===== src/rtl/clock_divider.sv =====
// Parameterised divider: a counter that returns to zero at MAX_COUNT toggles a
// registered square-wave output, giving f_clk / (2*(MAX_COUNT+1)).
module clock_divider #(
    parameter int unsigned     COUNT_WIDTH = 32'd32,
    parameter longint unsigned MAX_COUNT   = 64'd6000000
) (
    input  logic clk,
    input  logic rst,
    output logic out
);

    localparam logic [COUNT_WIDTH-1:0] TERMINAL = COUNT_WIDTH'(MAX_COUNT);

    generate
        if (COUNT_WIDTH < 32'd1) begin : g_bad_width
            $error("clock_divider: COUNT_WIDTH must be at least 1");
        end else if ((COUNT_WIDTH < 32'd64) && (MAX_COUNT >= (64'd1 << COUNT_WIDTH))) begin : g_bad_max
            $error("clock_divider: MAX_COUNT does not fit in COUNT_WIDTH bits");
        end
    endgenerate

    logic [COUNT_WIDTH-1:0] count_r;
    logic [COUNT_WIDTH-1:0] count_s;
    logic                   out_r;
    logic                   out_s;

    // Next state: the terminal compare, never counter overflow, returns count to zero.
    always_comb begin
        count_s = count_r;
        out_s   = out_r;
        if (count_r == TERMINAL) begin
            count_s = '0;
            out_s   = ~out_r;
        end else begin
            count_s = count_r + COUNT_WIDTH'(1'b1);
            out_s   = out_r;
        end
    end

    // State registers; rst low clears both immediately and suppresses counting.
    always_ff @(posedge clk or negedge rst) begin
        if (!rst) begin
            count_r <= '0;
            out_r   <= 1'b0;
        end else begin
            count_r <= count_s;
            out_r   <= out_s;
        end
    end

    assign out = out_r;

endmodule


===== config.mk =====
export PLATFORM = asap7
export DESIGN_NAME = clock_divider
export DESIGN_NICKNAME = d
export VERILOG_FILES = /design/src/rtl/clock_divider.sv
export SDC_FILE = /design/constraint.sdc
export NUM_CORES = 1
export LEC_CHECK = 0
export BUFFER_PORTS_ARGS = -buffer_cell BUFx2_ASAP7_75t_R
export CORE_MARGIN = 1
export CORE_UTILIZATION = 30
export CORNER = BC
export CTS_CLUSTER_SIZE = 8
export DETAILED_ROUTE_END_ITERATION = 6
export HOLD_SLACK_MARGIN = 5.0
export MAX_ROUTING_LAYER = M5
export PLACE_DENSITY = 0.56
export SLEW_MARGIN = 20
export SYNTH_ARGS = -nofsm -noshare
export SYNTH_HDL_FRONTEND = slang
export SYNTH_SLANG_ARGS = --single-unit

===== constraint.sdc =====
# times in ps, capacitances in fF
create_clock -name clk -period 340 [get_ports clk]
set_input_delay 34 -clock clk [delete_from_list [all_inputs] [get_ports clk]]
set_output_delay 34 -clock clk [all_outputs]
set_load 0.5 [all_outputs]

==> flow_metrics.py, run 1 <==
metrics = {
    "die": {
        "die_h_um": 10.8,
        "die_area_sq_um": 116,
        "die_w_um": 10.8,
        "fp-row-count": 32,
        "initial_core_util": 0.307,
        "pin_count": 3,
        "core_sq_um": 75.6,
    },
    "setup_path": {
        "reg2reg_slack_ps": 74,
        "worstPathCellList": "OR4x2, OR4x1, OR3x1, OR5x1, XOR2x2",
        "slowest_stage": "DFFASRHQNx1",
        "required_ps": 365,
        "worst_setup_path_start_kind": "register",
        "path_max_fanout": 7,
        "critPathArrivalTime_ps": 291,
        "slowest_delay_ps": 58,
        "cp_top_family": "simple AND/OR/NAND/NOR gates",
        "crit_buf_inv": 0,
        "critPathKind": "register to register",
        "endpoint_kind": "register",
    },
    "synthesis": {
        "ys_seq_area_frac": 0.540,
        "yosys_warnings": 1,
        "synth_area_per_cell_sq_um": 0.172,
        "synth_xor_area_frac": 0.111,
        "syn_area_sq_um": 23.2,
        "synth_adder_area_share": 0,
        "synthFlopType": "DFFASRHQNx1",
        "synth_comb_area_leader": "simple AND/OR/NAND/NOR gates",
        "synth_cells": 135,
        "synthSimpleGateAreaFrac": 0.243,
        "synth.distinct_cells": 25,
        "synthArstFlopShare": 1.00,
        "synth_compound_gate_area_share": 0.0749,
        "synth_seq_cells": 33,
    },
    "final_layout": {
        "drive_gt1_frac": 0.215,
        "fin_nets": 174,
        "final_cell_mix": "DFFASRHQNx1 (33), TIEHIx1 (33), XOR2x2 (14), OR3x1 (13), OR4x1 (12)",
        "area_growth_pct": 15.7,
        "fin_area_sq_um": 26.8,
        "antennaDiodeCount": 0,
    },
    "clock_tree": {
        "postCtsHoldBufs": 0,
        "cts_buffer_depth": 2,
        "cts.repair.resized": 0,
        "cts_tree": "done",
        "root_buffer": "BUFx2",
        "clk_latency_ps": 37,
        "cts_max_level": 2,
        "cts_made_buffers": 5,
        "cts_setup_buffers": 0,
        "clock_sinks": 33,
        "clk_pin_slew_ps": 22,
    },
    "drt": {
        "ant_nets": 0,
        "vias": 1377,
        "routed_via_density": 5.83,
        "routed_wl_um": 357,
        "drt-initial-drc-count": 50,
        "first_pass_iters": 3,
        "post_drt_wl_per_cell_um": 1.51,
        "drc_errors": 0,
    },
    "sta": {
        "tightest_slew_ps": 106,
        "grt_setup_unrepaired": "no",
        "min_period_over_period": 0.782,
        "maxSlewHeadroom": 0.668,
        "finalSetupViolCount": 0,
        "tns_ps": 0,
        "final-max-slew-violation-count": 0,
        "finalHoldViolCount": 0,
        "post-route-min-period_ps": 266,
        "clock_skew_ps": 3.26,
        "timing.fmax_mhz": 3760,
    },
    "power_and_ir_drop": {
        "power_density_mw_per_mm2": 6450,
        "p_leak_nw": 11.1,
        "peakVddDrop_v": 0.00135,
    },
    "run_status": {
        "status": "finished clean",
    },
    "placed_design": {
        "place_congestion": 0.535,
        "io_buffer_count": 2,
        "place_area_sq_um": 26.2,
        "hpwl_um": 243,
    },
    "global_routing": {
        "grt_overflow_total": 0,
        "track_usage": 0.0524,
        "grt_pass1_wl_um": 576,
        "grt_max_degree": 34,
        "grt_pass1_vias": 1191,
    },
    "worst_hold_path": {
        "hp-class": "input port to async pin",
    },
    "flow_run": {
        "drv_cap": 0,
    },
}
worst paths after layout:
kind / from / end / depth (start not counted)
min in group clk: count_r[14] / count_r[14] / 1
min reg2reg: count_r[14] / count_r[14] / 1
max reg2reg: count_r[0] / count_r[31] / 5
max: count_r[0] / count_r[31] / 5
max in group asynchronous: rst / count_r[5] / 1
min: rst / count_r[26] / 1
worst reg2reg max path: cells and delay by family (launching register included):
| kind | cells | stage delay [ps] |
|---|---|---|
| simple gates | 4 | 172 |
| flops | 1 | 58 |
| xor+xnor | 1 | 25 |
kinds of logic after synthesis:
family                 count (synthesis)
buffers and inverters                 11
other                                  1
AO/OA/AOI/OAI                         15
flip-flops                            33
AND/OR/NAND/NOR                       59
XOR/XNOR                              16
Yosys cell counts, types with 2 or more instances:
cell type	n	area, sq um
XOR2x2	14	2.25
OR5x1	5	0.583
DFFASRHQNx1	33	12.5
AND3x1	7	0.612
NAND2x1	3	0.262
OR2x2	3	0.262
INVx1	7	0.306
NOR2x1	4	0.350
OA211x2	2	0.233
AND4x1	4	0.408
OR3x1	13	1.14
OR4x1	12	1.22
AND5x1	2	0.233
AND2x2	5	0.437
AOI21x1	2	0.233
BUFx2	2	0.146
XNOR2x2	2	0.321
OAI21x1	8	0.933
where the power goes:
part           internal [W]  switching (W)
Combinational   0.000000217     0.00000622
Sequential        0.0000827              0
Clock             0.0000367      0.0000471
Total              0.000120      0.0000533
registers in the layout, indices dropped and copies added, names as in the netlist:
register,cells
count_r,32
out,1
metal layers:
| layer | GRT usage | routed length [um] | up-vias |
|---|---|---|---|
| M7 | - | 0 | - |
| M6 | - | 0 | 0 |
| M5 | 0.0100 | 3 | 0 |
| M4 | 0.0139 | 22 | 4 |
| M3 | 0.0745 | 170 | 38 |
| M2 | 0.0994 | 160 | 810 |
| M1 | - | - | 525 |
through the flow:
step	std cells	util	hold WS, ps	setup slack (ps)	power, W
3_5_place_dp	229	0.347	43.8	76.3	0.0000919
2_1_floorplan	167	-	17.1	90.1	0.0000888
3_3_place_gp	229	0.347	43.7	79.5	0.0000919
4_1_cts	236	0.355	14.0	73.7	0.000175
6_report	236	0.355	12.0	74.0	0.000173
5_1_grt	236	0.355	14.4	68.7	0.000180
cell type report:
type | count | area [sq um]
Fill cell | 384 | 48.8
Sequential cell | 33 | 12.5
Multi-Input combinational cell | 90 | 9.93
Tap cell | 64 | 1.87
Tie cell | 33 | 1.44
Clock buffer | 7 | 0.612
Inverter | 7 | 0.306
Timing Repair Buffer | 2 | 0.146
Note: power is estimated with default switching activity, not from simulation.
==> inputs of run 2 (changes only) <==
==> constraint.sdc (replaced) <==
# times in ps, capacitances in fF
create_clock -name clk -period 250 [get_ports clk]
set_input_delay 25 -clock clk [delete_from_list [all_inputs] [get_ports clk]]
set_output_delay 25 -clock clk [all_outputs]
set_load 0.5 [all_outputs]
==> run 2 against run 1 <==
Compared with the run above:
- largest cell class unchanged
- critical endpoint unchanged
- register-to-register slack got worse by 50 ps
- design area increased by 4.3%
- via count increased by 4.7%
- first-iteration DRC count decreased by 86%
- sequential share of layout area decreased by 1.9 points
- critical path depth unchanged
- hold slack about the same
- final cell count increased by 4.7%
- largest power group unchanged
- die area unchanged
==> flow_metrics.py, run 2 (same netlist as run 1, synthesis figures left out) <==
metrics = {
    "sta": {
        "tns_ps": 0,
        "timing.fmax_mhz": 4430,
        "hold_ws_ps": 12.0,
        "post-route-min-period_ps": 226,
        "min_period_over_period": 0.904,
        "grt_setup_unrepaired": "no",
        "final-max-slew-violation-count": 0,
        "finalSetupViolCount": 0,
        "clock_skew_ps": 3.47,
        "tightest_slew_ps": 112,
        "maxSlewHeadroom": 0.651,
        "finalHoldViolCount": 0,
    },
    "final_layout": {
        "multi_input_area_sq_um": 9.93,
        "area_growth_pct": 20.7,
        "top_register": "count_r",
        "largest_reg_flops": 32,
        "final_cell_mix": "DFFASRHQNx1 (33), TIEHIx1 (33), XOR2x2 (14), OR3x1 (13), OR4x1 (12)",
        "drive_gt1_frac": 0.262,
        "register_area_sq_um": 12.5,
        "fillers": 376,
        "fin_nets": 184,
        "antennaDiodeCount": 0,
    },
    "drt": {
        "routed_wl_um": 365,
        "drc_errors": 0,
        "drt-initial-drc-count": 7,
        "first_pass_iters": 2,
        "routed_via_density": 5.84,
        "post_drt_wl_per_cell_um": 1.48,
        "ant_nets": 0,
        "vias": 1442,
    },
    "power_and_ir_drop": {
        "power_density_mw_per_mm2": 9810,
        "p_leak_nw": 12.7,
        "peakVddDrop_v": 0.00328,
    },
    "placed_design": {
        "io_buffer_count": 2,
        "place_congestion": 0.521,
        "hpwl_um": 260,
    },
    "setup_path": {
        "endpoint_kind": "register",
        "path_max_fanout": 5,
        "slowest_delay_ps": 53,
        "crit_buf_inv": 0,
        "critPathArrivalTime_ps": 252,
        "slowest_stage": "DFFASRHQNx1",
        "worstPathCellList": "OR4x2, OR4x1, OR3x1, OR5x1, XOR2x2",
        "cp_top_family": "simple AND/OR/NAND/NOR gates",
        "r2r_cells": 5,
        "critPathKind": "register to register",
        "required_ps": 276,
        "worst_setup_path_start_kind": "register",
        "cp.depth": 5,
    },
    "die": {
        "die_w_um": 10.8,
        "core_sq_um": 75.6,
        "pin_count": 3,
        "die_h_um": 10.8,
        "fp-row-count": 32,
        "initial_core_util": 0.307,
        "die_area_sq_um": 116,
    },
    "clock_tree": {
        "cts_setup_buffers": 0,
        "clk_latency_ps": 38,
        "cts_tree": "done",
        "root_buffer": "BUFx2",
        "cts_made_buffers": 5,
        "clk_pin_slew_ps": 24,
        "cts_buffer_depth": 2,
        "clock_sinks": 33,
        "cts_max_level": 2,
    },
    "global_routing": {
        "grt_overflow_total": 0,
        "grt_pass1_wl_um": 598,
        "track_usage": 0.0537,
        "grt_max_degree": 34,
        "grt_pass1_vias": 1307,
    },
    "worst_hold_path": {
        "hp-class": "input port to async pin",
    },
    "flow_run": {
        "drv_cap": 0,
    },
    "run_status": {
        "status": "finished clean",
    },
}
run 2: worst reg2reg max path, stage by stage (launching register included):
cell	delay, ps
DFFASRHQNx1	53
OR4x2	36
OR4x1	32
OR3x1	31
OR5x1	37
XOR2x2	25
run 2: report_power, final:
part           internal (W)   total [W]  switching [W]
sequential         0.000112    0.000112              0
clock             0.0000857    0.000153      0.0000672
combinational   0.000000553  0.00000910     0.00000854
run 2: final cells by class:
| cell class | count | area share |
|---|---|---|
| tap | 64 | 0.0667 |
| tie | 33 | 0.0516 |
| multi-input combinational | 90 | 0.355 |
| sequential | 33 | 0.447 |
| clock buffer | 8 | 0.0323 |
| inverter | 7 | 0.0109 |
| timing repair buffer | 12 | 0.0360 |
run 2: routing by layer:
metal | vias to the layer above | GRT usage | routed length, um
M7 | - | - | 0
M6 | 0 | - | 0
M5 | 0 | 0.00889 | 4
M4 | 7 | 0.0153 | 20
M3 | 53 | 0.0811 | 178
M2 | 836 | 0.0960 | 161
M1 | 546 | - | -
run 2: repair_timing:
action,CTS,global route
endpoints found under the hold margin,3,0
hold buffers,1,0
resized for setup,0,0
run 2: worst paths after layout:
check	startpoint	endpoint	slack [ps]
setup / recovery	count_r[2]	count_r[31]	24
hold / removal	rst	count_r[26]	12
setup reg to reg	count_r[2]	count_r[31]	24
hold reg to reg	count_r[14]	count_r[14]	45
max in group asynchronous	rst	count_r[8]	210
min in group clk	count_r[14]	count_r[14]	45
run 2: stage by stage:
| step | cells | cell area [sq um] | total power, W | util | setup WS (ps) |
|---|---|---|---|---|---|
| global route | 247 | 28.0 | 0.000284 | 0.370 | 18.9 |
| floorplan | 167 | 24.6 | 0.000121 | - | 0.0768 |
| global placement | 238 | 27.0 | 0.000125 | 0.357 | 27.8 |
| finish | 247 | 28.0 | 0.000274 | 0.370 | 24.1 |
| detailed placement | 238 | 27.0 | 0.000125 | 0.357 | 26.6 |
| CTS | 247 | 28.0 | 0.000276 | 0.370 | 24.5 |
==> inputs of run 3 (changes only) <==
--- a/config.mk
+++ b/config.mk
@@ -12,7 +12,6 @@
 export CTS_CLUSTER_SIZE = 8
 export DETAILED_ROUTE_END_ITERATION = 6
 export HOLD_SLACK_MARGIN = 5.0
-export MAX_ROUTING_LAYER = M5
 export PLACE_DENSITY = 0.56
 export SLEW_MARGIN = 20
 export SYNTH_ARGS = -nofsm -noshare
==> run 3 against run 2 <==
Compared with the run above:
- critical path depth unchanged
- fmax down 0.24%
- clock-buffer cell count unchanged
- clock power about the same
- global-route usage down 1.2 points
- total power down 0.16%
- flip-flop and latch count unchanged
- sequential power about the same
==> flow_metrics.py, run 3 (same netlist as run 1, synthesis figures left out) <==
metrics = {
    "global_routing": {
        "grt_max_degree": 34,
        "grt_overflow_total": 0,
        "track_usage": 0.0415,
        "grt_pass1_wl_um": 602,
        "grt_pass1_vias": 1296,
    },
    "setup_path": {
        "reg2reg_slack_ps": 23,
        "worst_setup_path_start_kind": "register",
        "cp-endpoint": "count_r[31]",
        "endpoint_kind": "register",
        "crit_start": "count_r[2]",
        "timing.rr.start": "count_r[2]",
        "critPathArrivalTime_ps": 252,
        "required_ps": 275,
        "critPathKind": "register to register",
        "r2r-end": "count_r[31]",
        "path_max_fanout": 5,
        "r2r_cells": 5,
    },
    "sta": {
        "tightest_slew_ps": 107,
        "clock_skew_ps": 3.73,
        "maxSlewHeadroom": 0.665,
        "hold_ws_ps": 14.1,
        "timing.fmax_mhz": 4410,
        "finalHoldViolCount": 0,
        "min_period_over_period": 0.906,
        "finalSetupViolCount": 0,
        "final-max-slew-violation-count": 0,
        "grt_setup_unrepaired": "no",
        "tns_ps": 0,
        "post-route-min-period_ps": 227,
        "setup_slack_ps": 23.5,
    },
    "placed_design": {
        "place_congestion": 0.493,
        "io_buffer_count": 2,
        "place_area_sq_um": 27.0,
        "dpl_worst_slack_ps": 26.6,
        "place_inst": 238,
        "hpwl_um": 260,
    },
    "power_and_ir_drop": {
        "p_switching_w": 0.0000753,
        "power_density_mw_per_mm2": 9790,
        "seq_power_share": 0.410,
        "sw_frac_of_total": 0.275,
        "internal_power_w": 0.000199,
        "p_leak_nw": 12.7,
        "pwr-share-comb": 0.033,
        "peakVddDrop_v": 0.00221,
        "power_frac_clock": 0.556,
    },
    "clock_tree": {
        "cts_made_buffers": 5,
        "cts_tree": "done",
        "cts_buffer_depth": 2,
        "clock_sinks": 33,
        "cts_max_level": 2,
        "cts.repair.resized": 0,
        "root_buffer": "BUFx2",
        "clk_pin_slew_ps": 24,
        "clk_latency_ps": 38,
    },
    "final_layout": {
        "fin_area_sq_um": 28.0,
        "largest_reg_flops": 32,
        "fin_nets": 184,
        "area_growth_pct": 20.7,
        "drive_gt1_frac": 0.262,
        "final_cell_mix": "DFFASRHQNx1 (33), TIEHIx1 (33), XOR2x2 (14), OR3x1 (13), OR4x1 (12)",
        "top_register": "count_r",
        "fin_cells": 247,
        "antennaDiodeCount": 0,
    },
    "drt": {
        "routed_via_density": 5.92,
        "drc_errors": 0,
        "ant_nets": 0,
        "routed_wl_um": 369,
        "drt-initial-drc-count": 24,
        "post_drt_wl_per_cell_um": 1.49,
        "first_pass_iters": 2,
        "vias": 1462,
    },
    "die": {
        "pin_count": 3,
        "die_h_um": 10.8,
        "core_sq_um": 75.6,
        "die_w_um": 10.8,
        "die_area_sq_um": 116,
        "initial_core_util": 0.307,
        "fp-row-count": 32,
    },
    "flow_run": {
        "drv_cap": 0,
    },
    "run_status": {
        "status": "finished clean",
    },
    "worst_hold_path": {
        "hp-class": "input port to async pin",
    },
}
run 3: cell counts in the layout (fill, tap and decap cells not counted):
No cell type changed its count.
run 3: repair_timing:
| action | CTS | global route |
|---|---|---|
| endpoints found under the setup margin | 0 | 0 |
| setup buffers | 0 | 0 |
| endpoints found under the hold margin | 4 | 0 |
| hold buffers | 1 | 0 |
run 3: metal layers:
layer,routed length (um),track usage
M3,186,0.0816
M5,3,0.00889
M2,162,0.0972
M6,0,0
M4,15,0.0150
M7,0,0
run 3: final cells by class:
| class | count | area (sq um) |
|---|---|---|
| multi-input cells | 90 | 9.93 |
| flip-flops and latches | 33 | 12.5 |
| inverters | 7 | 0.306 |
| clock buffers | 8 | 0.904 |
| tie cells | 33 | 1.44 |
| fillers | 363 | 47.6 |
| well taps | 64 | 1.87 |
| repair buffers | 12 | 1.01 |
run 3: worst min path at each step:
stage	endpoint	depth (start not counted)
3_3_place_gp	count_r[26]	1
5_1_grt	count_r[26]	2
3_5_place_dp	count_r[26]	1
2_1_floorplan	count_r[0]	0
6_report	count_r[25]	2
4_1_cts	count_r[25]	2
run 3: metrics by stage:
| stage | utilization | total power [W] |
|---|---|---|
| 6_report | 0.370 | 0.000274 |
| 5_1_grt | 0.370 | 0.000283 |
| 4_1_cts | 0.370 | 0.000276 |
| 3_5_place_dp | 0.357 | 0.000125 |
| 3_3_place_gp | 0.357 | 0.000125 |
| 2_1_floorplan | - | 0.000121 |
run 3: critical path, stage by stage (launching register included):
cell	delay (ps)
DFFASRHQNx1	53
OR4x2	35
OR4x1	32
OR3x1	31
OR5x1	37
XOR2x2	25
run 3: power by group through the flow:
stage          sequential [W]  combinational (W)  clock [W]
3_3_place_gp         0.000116         0.00000875          0
3_5_place_dp         0.000116         0.00000875          0
6_report             0.000112         0.00000912   0.000152
5_1_grt              0.000112         0.00000996   0.000160
4_1_cts              0.000112         0.00000910   0.000155
2_1_floorplan        0.000116         0.00000456          0
